--- config.mk ---
export PLATFORM = asap7
export DESIGN_NAME = scan_score_display_flat
export DESIGN_NICKNAME = d
export VERILOG_FILES = /design/src/rtl/scan_score_display_if.sv /design/src/rtl/scan_score_display.sv /design/src/flat_wrapper.sv
export SDC_FILE = /design/constraint.sdc
export NUM_CORES = 1
export LEC_CHECK = 0
export ABC_AREA = 1
export BUFFER_PORTS_ARGS = -buffer_cell BUFx2_ASAP7_75t_R
export CAP_MARGIN = 15
export CORE_UTILIZATION = 38
export CORNER = BC
export DETAILED_ROUTE_END_ITERATION = 10
export HOLD_SLACK_MARGIN = 3.0
export PLACE_DENSITY = 0.56
export SYNTH_ARGS = -nofsm -noshare
export SYNTH_HDL_FRONTEND = slang
export SYNTH_SLANG_ARGS = --single-unit
--- constraint.sdc ---
# times in ps, capacitances in fF
create_clock -name clk -period 398 [get_ports clk]
set_input_delay 79.6 -clock clk [delete_from_list [all_inputs] [get_ports clk]]
set_output_delay 79.6 -clock clk [all_outputs]
set_load 1 [all_outputs]
--- src/rtl/scan_score_display_if.sv ---
// scan_score_display_if: value in, multiplexed seven-segment drive out.
// master drives point; slave (the display block) drives the rest.
interface scan_score_display_if #(
  parameter int DIGITS = 4,
  parameter int VAL_W  = 14
);
  logic [VAL_W-1:0]  point;
  logic [7:0]        show;
  logic [DIGITS-1:0] ssd_ctrl;
  logic              busy;
  logic              ovf;

  modport master (
    output point,
    input  show, ssd_ctrl, busy, ovf
  );

  modport slave (
    input  point,
    output show, ssd_ctrl, busy, ovf
  );
endinterface

--- src/rtl/scan_score_display.sv ---
// scan_score_display: double-dabble BCD conversion plus 7-seg digit scan.
// Define LEADING_ZERO_BLANK_EN to blank leading zero digits.
module scan_score_display #(
  parameter int DIGITS   = 4,
  parameter int VAL_W    = 14,
  parameter int SCAN_DIV = 50000
) (
  input logic clk,
  input logic rst,
  scan_score_display_if.slave bus
);
  localparam int NB    = DIGITS + 1;
  localparam int BW    = NB * 4;
  localparam int DW    = DIGITS * 4;
  localparam int CNT_W = $clog2(VAL_W + 1);
  localparam int DIV_W = $clog2(SCAN_DIV);
  localparam int IDX_W = $clog2(DIGITS);

  typedef enum logic [1:0] {
    IDLE,
    SHIFT,
    COMMIT
  } state_t;

  state_t state, state_nx;

  logic [VAL_W-1:0]  cap;
  logic [VAL_W-1:0]  sh;
  logic [BW-1:0]     bcd;
  logic [BW-1:0]     bcd_adj;
  logic              lost;
  logic [CNT_W-1:0]  cnt;
  logic [DW-1:0]     disp;
  logic              ovf_r;
  logic [DIV_W-1:0]  div;
  logic [IDX_W-1:0]  idx;
  logic [7:0]        show_r;
  logic [DIGITS-1:0] ctrl_r;
  logic [3:0]        nib;
  logic [7:0]        seg;
  logic              changed;
  logic              last_bit;
  logic              div_tc;

  assign changed  = (bus.point != cap);
  assign last_bit = (cnt == CNT_W'(VAL_W - 1));
  assign div_tc   = (div == DIV_W'(SCAN_DIV - 1));

  always_ff @(posedge clk) begin
    if (rst) state <= IDLE;
    else     state <= state_nx;
  end

  always_comb begin
    state_nx = state;
    unique case (state)
      IDLE:    if (changed) state_nx = SHIFT;
      SHIFT:   if (last_bit) state_nx = COMMIT;
      COMMIT:  state_nx = IDLE;
      default: state_nx = IDLE;
    endcase
  end

  always_comb begin
    bcd_adj = bcd;
    for (int i = 0; i < NB; i++) begin
      if (bcd[i*4 +: 4] >= 4'd5)
        bcd_adj[i*4 +: 4] = bcd[i*4 +: 4] + 4'd3;
    end
  end

  // lost catches bits pushed past the top guard nibble
  always_ff @(posedge clk) begin
    if (rst) begin
      cap   <= '0;
      sh    <= '0;
      bcd   <= '0;
      lost  <= 1'b0;
      cnt   <= '0;
      disp  <= '0;
      ovf_r <= 1'b0;
    end else begin
      unique case (state)
        IDLE: begin
          if (changed) begin
            cap  <= bus.point;
            sh   <= bus.point;
            bcd  <= '0;
            lost <= 1'b0;
            cnt  <= '0;
          end
        end
        SHIFT: begin
          bcd  <= {bcd_adj[BW-2:0], sh[VAL_W-1]};
          lost <= lost | bcd_adj[BW-1];
          sh   <= {sh[VAL_W-2:0], 1'b0};
          cnt  <= cnt + 1'b1;
        end
        COMMIT: begin
          disp  <= bcd[DW-1:0];
          ovf_r <= lost | (|bcd[BW-1:DW]);
        end
        default: ;
      endcase
    end
  end

  function automatic logic [7:0] enc(input logic [3:0] n);
    case (n)
      4'd0:    enc = 8'h03;
      4'd1:    enc = 8'h9F;
      4'd2:    enc = 8'h25;
      4'd3:    enc = 8'h0D;
      4'd4:    enc = 8'h99;
      4'd5:    enc = 8'h49;
      4'd6:    enc = 8'h41;
      4'd7:    enc = 8'h1F;
      4'd8:    enc = 8'h01;
      4'd9:    enc = 8'h09;
      default: enc = 8'hFF;
    endcase
  endfunction

  assign nib = disp[idx*4 +: 4];

`ifdef LEADING_ZERO_BLANK_EN
  logic [DIGITS-1:0] zmask;
  logic              zacc;

  always_comb begin
    zmask = '0;
    zacc  = 1'b1;
    for (int k = DIGITS - 1; k >= 0; k--) begin
      zacc     = zacc & (disp[k*4 +: 4] == 4'd0);
      zmask[k] = zacc;
    end
    zmask[0] = 1'b0;
  end

  always_comb begin
    seg = enc(nib);
    if (ovf_r)           seg = 8'hFD;
    else if (zmask[idx]) seg = 8'hFF;
  end
`else
  always_comb begin
    seg = enc(nib);
    if (ovf_r) seg = 8'hFD;
  end
`endif

  // outputs follow the index held before the edge, so digit 0
  // appears on the first edge after reset and each digit lasts SCAN_DIV
  always_ff @(posedge clk) begin
    if (rst) begin
      div    <= '0;
      idx    <= '0;
      show_r <= 8'hFF;
      ctrl_r <= '1;
    end else begin
      div <= div_tc ? '0 : div + 1'b1;
      if (div_tc)
        idx <= (idx == IDX_W'(DIGITS - 1)) ? '0 : idx + 1'b1;
      ctrl_r <= ~(DIGITS'(1) << idx);
      show_r <= seg;
    end
  end

  assign bus.show     = show_r;
  assign bus.ssd_ctrl = ctrl_r;
  assign bus.busy     = (state != IDLE);
  assign bus.ovf      = ovf_r;
endmodule
--- src/flat_wrapper.sv ---
// flat-port wrapper written by rule: the top's interface ports become plain ports
module scan_score_display_flat 
#(
  parameter int DIGITS   = 4,
  parameter int VAL_W    = 14,
  parameter int SCAN_DIV = 50000
)
  (clk, rst, bus_point, bus_show, bus_ssd_ctrl, bus_busy, bus_ovf);
  scan_score_display_if #(.DIGITS(DIGITS), .VAL_W(VAL_W)) bus_i ();
  input logic clk;
  input logic rst;
  input wire logic [$bits(bus_i.point)-1:0] bus_point;
  output wire logic [$bits(bus_i.show)-1:0] bus_show;
  output wire logic [$bits(bus_i.ssd_ctrl)-1:0] bus_ssd_ctrl;
  output wire logic [$bits(bus_i.busy)-1:0] bus_busy;
  output wire logic [$bits(bus_i.ovf)-1:0] bus_ovf;
  assign bus_i.point = bus_point;
  assign bus_show = bus_i.show;
  assign bus_ssd_ctrl = bus_i.ssd_ctrl;
  assign bus_busy = bus_i.busy;
  assign bus_ovf = bus_i.ovf;
  scan_score_display #(.DIGITS(DIGITS), .VAL_W(VAL_W), .SCAN_DIV(SCAN_DIV)) u_core (.clk(clk), .rst(rst), .bus(bus_i));
endmodule
## Word level (Yosys, flattened, before mapping)

Memory sizes are Yosys's and may differ from the RTL's.
Index checks and enable logic that the tools add are counted.

- Multiplexer cells: 18
- Eq/ne operators: 8
- Shift-type cells: 2
- Order comparisons: 5
- Reductions and logical operators: 9
- Bitwise operators: 3
- $add $sub $neg: 8

Operator list:

| kind | number |
|---|---|
| $pmux 20 s2 | 1 |
| $pmux 14 s2 | 1 |
| $mux 4 | 6 |
| $add 4x2->4 const B | 5 |
| $ge 4x3->1 const B | 5 |
| $mux 20 | 1 |
| $add 16x1->16 const B | 1 |
| $eq 16x16->1 const B | 1 |
| $shiftx 16x5->4 | 1 |
| $mux 14 | 1 |
| $ne 14x14->1 | 1 |
| $mux 2 | 4 |
| $pmux 4 s2 | 1 |
| $reduce_and 2->1 | 3 |
| $add 4x1->4 const B | 1 |
| $eq 2x2->1 const B | 2 |
| $eq 4x4->1 const B | 1 |
| $ne 2x1->1 const B | 2 |
| $not 4->4 | 1 |
| $pmux 2 s2 | 1 |
| $reduce_bool 2->1 | 2 |
| $reduce_or 2->1 | 2 |
| $reduce_or 4->1 | 1 |
| $shl 1x2->4 const A | 1 |
| other kinds (6) | 7 |

- Output and inout port bits: 14
- Memory bits (read-only): 112
- Word-level logic and storage cells: 67
- Memories: 1
- Register bits after elaboration: 102
- Input bits: 16

Memories:

| name | words | width | rd ports | clocked after Yosys merged registers in | write ports | line | RTL |
|---|---|---|---|---|---|---|---|
| (no name shown) | 16 | 7 | 1 | 0 | 0 | scan_score_display.sv:109 | `case (n)` |

## Longest topological paths before layout

Gate-level depths: netlist of run 1.

- Word-level depth: 4
- Depth in mapped cells: 11

## Worst setup path before layout of run 1

OpenSTA, ideal clock, no wires.

- Path kind: input to register
- Start point: input port bus_point[4]
- End point: register u_core.cap[9]
- Arrival time: 212.5 ps
- Slack: 170.2 ps
- Library setup time: 15.3 ps
- Path buffers: 3
- Stages: 11
- Cells stage by stage: BUFx6f NAND2x2 OAI21x1 NOR2x1 NAND2x1 NOR2x2 AO21x1 BUFx6f BUFx12f AND2x2 NOR2x2

- Longest elaborated chain between the ends: 2

RTL lines:

| element | line | RTL |
|---|---|---|
| start, declared | flat_wrapper.sv:12 | `input wire logic [$bits(bus_i.point)-1:0] bus_point;` |
| $ne 14x14->1 | scan_score_display.sv:45 | `assign changed = (bus.point != cap);` |
| $reduce_and 2->1 (no source line) | n/a |  |
| end signal, assigned | scan_score_display.sv:86 | `cap <= bus.point;` |
| end, declared | scan_score_display.sv:27 | `logic [VAL_W-1:0] cap;` |

No other way between the ends.
A chain may end at the register's enable or synchronous reset.

## Final worst setup path of run 1

- Start point: register u_core.state[1]
- End point: output port bus_busy

- Longest elaborated chain between the ends: 1

RTL lines:

| element | line | RTL |
|---|---|---|
| start, declared | scan_score_display.sv:25 | `state_t state, state_nx;` |
| start signal, assigned | scan_score_display.sv:51 | `else state <= state_nx;` |
| $reduce_bool 2->1 | scan_score_display.sv:171 | `assign bus.busy = (state != IDLE);` |
| end, declared | flat_wrapper.sv:15 | `output wire logic [$bits(bus_i.busy)-1:0] bus_busy;` |

No other way between the ends.

==> impl_metrics.json, run 1 <==
{
  "initial_utilization_pct": 38.8,
  "ctsResizeCount": 0,
  "ys_warn_count": 1,
  "area_growth_pct": 5.73,
  "die_w_um": 17.1,
  "rrSetupSlack_ps": 127,
  "path_cells": "AND2x2 > INVx1 > BUFx2",
  "power_density_nw_per_um2": 8820,
  "drive_above_1_share_pct": 25.0,
  "fillCellCount": 1126,
  "drv_slew": 0,
  "grt_pass1_vias": 5253,
  "worstHoldEndpoint": "u_core.disp[3]",
  "synthesis.nets": 714,
  "cts_root_buf": "BUFx4",
  "gr-usage-all-layers_pct": 6.26,
  "rows": 55,
  "drt-initial-drc-count": 74,
  "ctsHoldBuffers": 0,
  "grt_pass1_wl_um": 2450,
  "maxCapViolations": 0,
  "postCtsSetupBuffers": 0,
  "gp_congestion": 0.541,
  "hold_class": "register to register",
  "clk_pin_slew_ps": 24,
  "h-tree-depth": 3,
  "hold_depth": 1,
  "min_period_ps": 280,
  "crit_path_max_fanout": 17,
  "p_leak_uw": 0.0576,
  "via_per_inst": 6.56,
  "hpwl_um": 1040,
  "cts_tree": "done",
  "synth_cell_types": 38,
  "setup_viol": 0,
  "firstDrtPassIters": 4,
  "tns_ps": 0,
  "dieArea_um2": 293,
  "ant_nets": 0,
  "reg2reg_depth": 5,
  "numCtsBuffers": 9,
  "port-buffer-count": 28,
  "hp-start": "u_core.bcd[3]",
  "seq_area_frac_synth_pct": 33.9,
  "avgRoutedWirePerCell_um": 1.78,
  "hold_violations": 0,
  "routed_wl_um": 1460,
  "ys_ff_latch": 101,
  "fin_crit_sh_pct": 70.3,
  "utilization_pct": 41.0,
  "avgSynthCellArea_um2": 0.124,
  "crit_required_ps": 318,
  "fmax_mhz": 3570,
  "vdd_ir_drop_max_v": 0.00204,
  "criticalPathCategory": "register to output pin",
  "rsz0062_at_grt": "no",
  "critPathSlowestCell": "DFFHQNx1",
  "vias": 5398,
  "cp.arrival_ps": 200,
  "clock_latency_ps": 52,
  "worst_path_largest_cell_delay_ps": 79,
  "grt.overflow.total": 0,
  "antenna_cells": 0,
  "critPathLaunchType": "register",
  "worst_pin_slew_ps": 122,
  "core_region_area_um2": 224,
  "dieHeight_um": 17.1,
  "ioPinCount": 30,
  "end_kind": "output pin",
  "r2r-start": "u_core.state[1]",
  "cts_max_path_buffers": 2,
  "grt_max_degree": 38,
  "status": "finished, final reports clean",
  "nets": 724,
  "rr_endpoint": "u_core.sh[8]",
  "finClkSkew_ps": 4.36,
  "synthCells": 698,
  "drc": 0,
  "max_slew_margin_pct": 61.8,
  "syn_area_um2": 86.8,
  "cts_sinks": 101
}
[layout make-up]
| type | instances | area (um2) | share of cell area (%) |
|---|---|---|---|
| clock inverters | 4 | 0.685 | 0.746 |
| clock buffers | 12 | 1.91 | 2.08 |
| tie cells | 1 | 0.0437 | 0.0476 |
| multi-input cells | 463 | 49.4 | 53.8 |
| well taps | 110 | 3.21 | 3.49 |
| inverters | 97 | 4.34 | 4.73 |
| flip-flops and latches | 101 | 29.5 | 32.1 |
| repair buffers | 35 | 2.77 | 3.02 |
[cells in the mapped netlist, drive strengths merged]
| cell type | number | area, um2 |
|---|---|---|
| DFFHQN | 101 | 29.5 |
| INV | 97 | 4.33 |
| NAND2 | 90 | 8.22 |
| NOR2 | 75 | 7.20 |
| OAI21 | 75 | 8.75 |
| OA21 | 38 | 3.88 |
| AOI21 | 36 | 4.20 |
| BUF | 36 | 3.62 |
| AO21 | 32 | 2.80 |
| AND2 | 25 | 2.42 |
| AND3 | 24 | 2.10 |
| XOR2 | 24 | 3.85 |
| XNOR2 | 11 | 1.76 |
| OR4 | 8 | 0.831 |
| AO22 | 6 | 0.787 |
| AOI22 | 5 | 0.729 |
| NOR3 | 3 | 0.481 |
| AND4 | 2 | 0.219 |
| NAND3 | 2 | 0.321 |
| OA211 | 2 | 0.233 |
| OR2 | 2 | 0.175 |
| AOI211 | 1 | 0.175 |
| OAI22 | 1 | 0.146 |
| OR5 | 1 | 0.117 |
| TIEHI | 1 | 0.0437 |
[per-layer routing]
layer / up-vias / track usage [%] / routed length [um]
M7: - / 0 / 0
M4: 34 / 1.51 / 60
M1: 2245 / - / -
M3: 130 / 12.8 / 735
M2: 2989 / 14.5 / 635
M5: 0 / 1.59 / 29
M6: 0 / 0 / 0
[flip-flops by register name, summed over array words and instances (netlist names)]
register and cells:
u_core.bus.ssd_ctrl 4, u_core.cap 14, u_core.bcd 20, u_core.bus.ovf 1
u_core.lost 1, u_core.disp 16, u_core.bus.show 7, u_core.sh 14
u_core.idx 2, u_core.cnt 4, u_core.state 2, u_core.div 16
[logic make-up (layout without fill, tap and decap cells)]
family,after synthesis,count (layout),synth area share (%)
simple gates,232,232,25.4
other cells,1,1,0.0504
buf+inv,133,148,9.15
flops,101,101,33.9
compound gates,196,196,25.0
xor+xnor,35,35,6.46
[metrics by stage]
step / cell area, um2 / total power [uW] / hold WS (ps) / instances / setup slack [ps]
after floorplan: 86.8 / 525 / 35.1 / 698 / 170
after global placement: 89.2 / 536 / 36.1 / 807 / 119
after detailed placement: 89.2 / 537 / 36.5 / 807 / 117
after CTS: 91.8 / 815 / 34.8 / 823 / 118
after global routing: 91.8 / 832 / 35.1 / 823 / 112
final: 91.8 / 810 / 33.6 / 823 / 118
[critical path, delay by kind of cell, from the launching register on]
kind,cells,cell delay (ps)
and+or+nand+nor,1,35
buffers and inverters,2,31
DFF,1,79
[placed cells by master (no fill, tap or decap), drive strengths merged]
master and instances:
AND3 24, BUF 47, OR5 1, AND2 25, AOI211 1, OR2 2, OA21 38, OAI21 75
AO21 32, TIEHI 1, XNOR2 11, AOI21 36, DFFHQN 101, NOR2 75, AND4 2, CKINVDC 1
NAND3 2, NOR3 3, OR4 8, INV 100, AOI22 5, NAND2 90, OA211 2, AO22 6
OAI22 1, XOR2 24
[how the worst max path moves through the flow]
stage                    startpoint       endpoint  depth (start not counted)
floorplan              bus_point[4]  u_core.cap[9]                         11
global placement       bus_point[9]  u_core.cap[9]                          9
detailed placement     bus_point[9]  u_core.cap[9]                          9
CTS                 u_core.state[1]       bus_busy                          3
global route        u_core.state[1]       bus_busy                          3
finish              u_core.state[1]       bus_busy                          3
[report_power, final]
| part | switching [uW] | total, uW | internal (uW) |
|---|---|---|---|
| logic | 67.8 | 119 | 51.6 |
| clock network | 152 | 289 | 138 |
| registers | 10.8 | 401 | 391 |
No activity file was read; power rests on OpenSTA's default activity.
==> inputs of run 2 (changes only) <==
- clock period: 398 -> 285 ps (I/O delays scaled with it)
==> run 2 against run 1 <==
Net effect: combinational power rose by 41%; count of clock-buffer cells in the layout down 2; via count decreased by 0.19%; register-to-register slack got worse by 53 ps; clock power increased by 8.0%; sequential share of layout area is 0.056 points higher; die area did not move; utilization shrank 0.072 points; worst hold slack lost 12 ps; sequential power up 40%; total power is 29% higher.
==> impl_metrics.json, run 2 (same netlist as run 1, synthesis figures left out) <==
{
  "drv_slew": 0,
  "power_density_nw_per_um2": 11400,
  "drive_above_1_share_pct": 25.4,
  "r2r-start": "u_core.state[1]",
  "max_slew_margin_pct": 64.4,
  "clk_pin_slew_ps": 25,
  "fillCellCount": 1128,
  "status": "finished, final reports clean",
  "path_cells": "BUFx3 > AND2x2 > INVx1 > BUFx2",
  "tns_ps": 0,
  "dieHeight_um": 17.1,
  "top_register": "u_core.bcd",
  "postCtsSetupBuffers": 0,
  "initial_utilization_pct": 38.8,
  "ctsHoldBuffers": 0,
  "fin_crit_sh_pct": 83.3,
  "dieArea_um2": 293,
  "critPathSlowestCell": "DFFHQNx1",
  "h-tree-depth": 3,
  "largest_reg_flops": 20,
  "design_area_um2": 91.6,
  "rows": 55,
  "setup_viol": 0,
  "vdd_ir_drop_max_v": 0.00313,
  "ctsResizeCount": 0,
  "grt_max_degree": 32,
  "placed_cells_incl_taps": 811,
  "hold_violations": 0,
  "end_kind": "output pin",
  "multi_input_comb_area_um2": 49.4,
  "crit_required_ps": 228,
  "avgRoutedWirePerCell_um": 1.78,
  "drt-m2-wl_um": 637,
  "ant_nets": 0,
  "power_uw": 1040,
  "worst_path_largest_cell_delay_ps": 46,
  "hold_depth": 3,
  "hold_class": "input pin to register",
  "wl_m3_um": 738,
  "rsz0062_at_grt": "no",
  "cts_root_buf": "BUFx4",
  "drt-initial-drc-count": 103,
  "maxCapViolations": 0,
  "rrSetupSlack_ps": 75,
  "grt_pass1_vias": 5264,
  "nets": 728,
  "vias": 5388,
  "grt.overflow.total": 0,
  "antenna_cells": 0,
  "rr_endpoint": "u_core.sh[4]",
  "worstHoldEndpoint": "u_core.cap[9]",
  "cp.arrival_ps": 180,
  "hp-start": "bus_point[9]",
  "clock_latency_ps": 52,
  "fin_cells": 827,
  "port-buffer-count": 28,
  "hpwl_um": 1070,
  "critPathLaunchType": "register",
  "finClkSkew_ps": 4.30,
  "drc": 0,
  "routed_wl_um": 1470,
  "gp_congestion": 0.544,
  "min_period_ps": 237,
  "criticalPathCategory": "register to output pin",
  "mostFrequentLayoutCells": "101 x DFFHQNx1, 91 x INVx1, 84 x NAND2x1",
  "cts_max_path_buffers": 2,
  "crit_path_max_fanout": 16,
  "final_common_cell": "DFFHQNx1",
  "reg2reg_depth": 5,
  "cts_tree": "done",
  "core_region_area_um2": 224,
  "cts_sinks": 101,
  "grt_pass1_wl_um": 2470,
  "via_per_inst": 6.52,
  "gr-usage-all-layers_pct": 6.33,
  "ioPinCount": 30,
  "fmax_mhz": 4210,
  "reg.largest.list": "u_core.bcd (20), u_core.disp (16), u_core.div (16)",
  "die_w_um": 17.1,
  "place_area_um2": 89.6,
  "p_leak_uw": 0.0572,
  "worst_pin_slew_ps": 114,
  "wl_m4_um": 59,
  "area_growth_pct": 5.54,
  "firstDrtPassIters": 3,
  "seq_area_um2": 29.5,
  "numCtsBuffers": 9
}
run 2: cell count changes in the layout (fill, tap and decap cells not counted), sizes merged:
cell | previous run | this run
BUF | 47 | 49
CKINVDC | 1 | 2
INV | 100 | 101
run 2: critical path: cells and delay by family (launching register included):
family | cells | cell delay (ps)
flip-flops | 1 | 46
AND/OR/NAND/NOR | 1 | 23
buffers and inverters | 3 | 57
run 2: power by group:
group | switching (uW) | total, uW | internal, uW
registers | 15.1 | 561 | 545
logic | 95.3 | 168 | 72.8
clock network | 211 | 312 | 101
run 2: per-stage QoR:
step / hold slack (ps) / worst slack, ps / utilization (%)
global placement: 36.9 / 54.1 / 40.0
global route: 19.8 / 40.2 / 41.0
floorplan: 35.1 / 79.8 / -
detailed placement: 37.0 / 52.4 / 40.0
finish: 22.0 / 47.6 / 41.0
CTS: 20.9 / 47.1 / 41.0
run 2: worst max path at each step:
stage | from | to | slack [ps] | cells after the start
finish | u_core.state[1] | bus_busy | 48 | 4
global route | u_core.state[1] | bus_busy | 40 | 4
CTS | u_core.state[1] | bus_busy | 47 | 4
detailed placement | bus_point[10] | u_core.bcd[13] | 52 | 10
global placement | bus_point[10] | u_core.bcd[13] | 54 | 10
floorplan | bus_point[4] | u_core.cap[9] | 80 | 11
run 2: area by class of cell:
cell class,count,share of cell area [%]
clock buffers,10,1.08
flip-flops and latches,101,32.1
tie cells,1,0.0477
clock inverters,6,1.19
inverters,97,4.74
repair buffers,39,3.40
well taps,110,3.50
multi-input cells,463,53.9
run 2: layer usage:
layer | GRT usage (%) | part of all wire (%)
M5 | 1.70 | 2.3
M3 | 12.9 | 50
M2 | 14.7 | 43
M7 | 0 | 0
M6 | 0 | 0
M4 | 1.44 | 4.0
==> inputs of run 3 (changes only) <==
- clock period: 285 -> 230 ps (I/O delays scaled with it)
==> run 3 against run 2 <==
Net effect: utilization grew 0.76 points; cell count grew 0.60%; sequential share of layout area shrank 0.59 points; cell area grew 1.9%; sequential cell count is the same; first-iteration DRC count shrank 24%; via count grew 0.82%; clock power grew 61%; critical path depth shrank 1; worst hold slack lost 10 ps; die area is the same.
==> impl_metrics.json, run 3 (same netlist as run 1, synthesis figures left out) <==
{
  "drt-initial-drc-count": 78,
  "firstDrtPassIters": 4,
  "fmax_mhz": 4680,
  "core_region_area_um2": 224,
  "max_slew_margin_pct": 66.1,
  "initial_utilization_pct": 38.8,
  "end_kind": "output pin",
  "gr-usage-all-layers_pct": 6.37,
  "p_leak_uw": 0.0589,
  "status": "finished, final reports clean",
  "dieHeight_um": 17.1,
  "drive_above_1_share_pct": 25.9,
  "cts_root_buf": "BUFx4",
  "wl_m4_um": 64,
  "grt_max_degree": 32,
  "grt.overflow.total": 0,
  "crit_required_ps": 184,
  "crit_path_max_fanout": 7,
  "fillCellCount": 1112,
  "grt_pass1_vias": 5170,
  "tns_ps": 0,
  "worst_pin_slew_ps": 109,
  "fin_ws_ps": 16.4,
  "reg.largest.list": "u_core.bcd (20), u_core.disp (16), u_core.div (16)",
  "dieArea_um2": 293,
  "finClkSkew_ps": 4.18,
  "gp_congestion": 0.533,
  "numCtsBuffers": 9,
  "combPwrFrac_pct": 14.9,
  "ctsHoldBuffers": 0,
  "ctsResizeCount": 0,
  "maxCapViolations": 0,
  "rows": 55,
  "clk_pin_slew_ps": 24,
  "postCtsSetupBuffers": 0,
  "top_register": "u_core.bcd",
  "min_period_ps": 214,
  "clock_latency_ps": 52,
  "netSwitchingPower_uw": 406,
  "p_seq_share_pct": 49.4,
  "wl_m3_um": 760,
  "hold_class": "input pin to register",
  "p_clk_share_pct": 35.7,
  "critPathLaunchType": "register",
  "final_common_cell": "DFFHQNx1",
  "drv_slew": 0,
  "cp.arrival_ps": 168,
  "drc": 0,
  "setup_viol": 0,
  "port-buffer-count": 28,
  "cts_tree": "done",
  "avgRoutedWirePerCell_um": 1.80,
  "hpwl_um": 1090,
  "grt_pass1_wl_um": 2470,
  "die_w_um": 17.1,
  "multi_input_comb_area_um2": 49.4,
  "area_growth_pct": 7.51,
  "seq_area_um2": 29.5,
  "routed_wl_um": 1500,
  "utilization_pct": 41.7,
  "hold_violations": 0,
  "ant_nets": 0,
  "fin_crit_sh_pct": 92.9,
  "swShare_pct": 28.9,
  "antenna_cells": 0,
  "h-tree-depth": 3,
  "cts_max_path_buffers": 2,
  "rsz0062_at_grt": "no",
  "drt-m2-wl_um": 642,
  "via_per_inst": 6.53,
  "dp_slack_ps": 16.6,
  "cts_sinks": 101,
  "mostFrequentLayoutCells": "101 x DFFHQNx1, 91 x INVx1, 84 x NAND2x1",
  "vdd_ir_drop_max_v": 0.00365,
  "vias": 5432,
  "largest_reg_flops": 20,
  "ioPinCount": 30,
  "power_density_nw_per_um2": 15100,
  "nets": 733,
  "intPower_uw": 1000,
  "criticalPathCategory": "register to output pin"
}
-- run 3: changes by cell type in the layout (fill, tap and decap cells not counted), sizes merged --
cell,change
INV,-3
CKINVDC,+2
BUF,+6
-- run 3: worst paths after layout --
| check | from | depth (start not counted) | to | slack, ps |
|---|---|---|---|---|
| max | u_core.state[0] | 3 | bus_busy | 16 |
| min | bus_point[9] | 3 | u_core.cap[9] | 12 |
| max reg2reg | u_core.idx[0] | 8 | u_core.bus.show[3] | 25 |
| min reg2reg | u_core.bcd[3] | 1 | u_core.disp[3] | 36 |
-- run 3: worst max-delay path: stages (launching register included) --
cell	delay [ps]
DFFHQNx1	60
AND2x2	26
INVx1	14
BUFx2	17
-- run 3: per-layer routing --
layer / up-vias / global-route usage (%) / part of all wire [%]
M1: 2263 / - / -
M2: 2984 / 14.6 / 43
M3: 149 / 13.3 / 51
M4: 36 / 1.47 / 4.3
M5: 0 / 1.55 / 1.9
M6: 0 / 0 / 0
M7: - / 0 / 0
-- run 3: layout make-up --
| class | instances | share of cell area (%) |
|---|---|---|
| inverter | 97 | 4.65 |
| clock inverter | 5 | 1.48 |
| multi-input combinational | 463 | 52.9 |
| tie | 1 | 0.0469 |
| timing repair buffer | 44 | 4.00 |
| sequential | 101 | 31.5 |
| tap | 110 | 3.44 |
| clock buffer | 11 | 1.92 |
-- run 3: through the flow --
step	cells	hold WS, ps	total power, uW	cell area [um2]
CTS	832	9.69	1420	93.4
global route	832	9.02	1440	93.4
detailed placement	816	37.6	931	90.2
finish	832	11.8	1410	93.4
global placement	816	37.0	930	90.2
floorplan	698	35.1	909	86.8
-- run 3: power groups by stage --
stage          clock [uW]  combinational, uW  sequential (uW)
4_1_cts               511                211              695
3_5_place_dp            0                210              721
2_1_floorplan           0                192              716
3_3_place_gp            0                209              721
6_report              502                210              695
5_1_grt               527                220              696
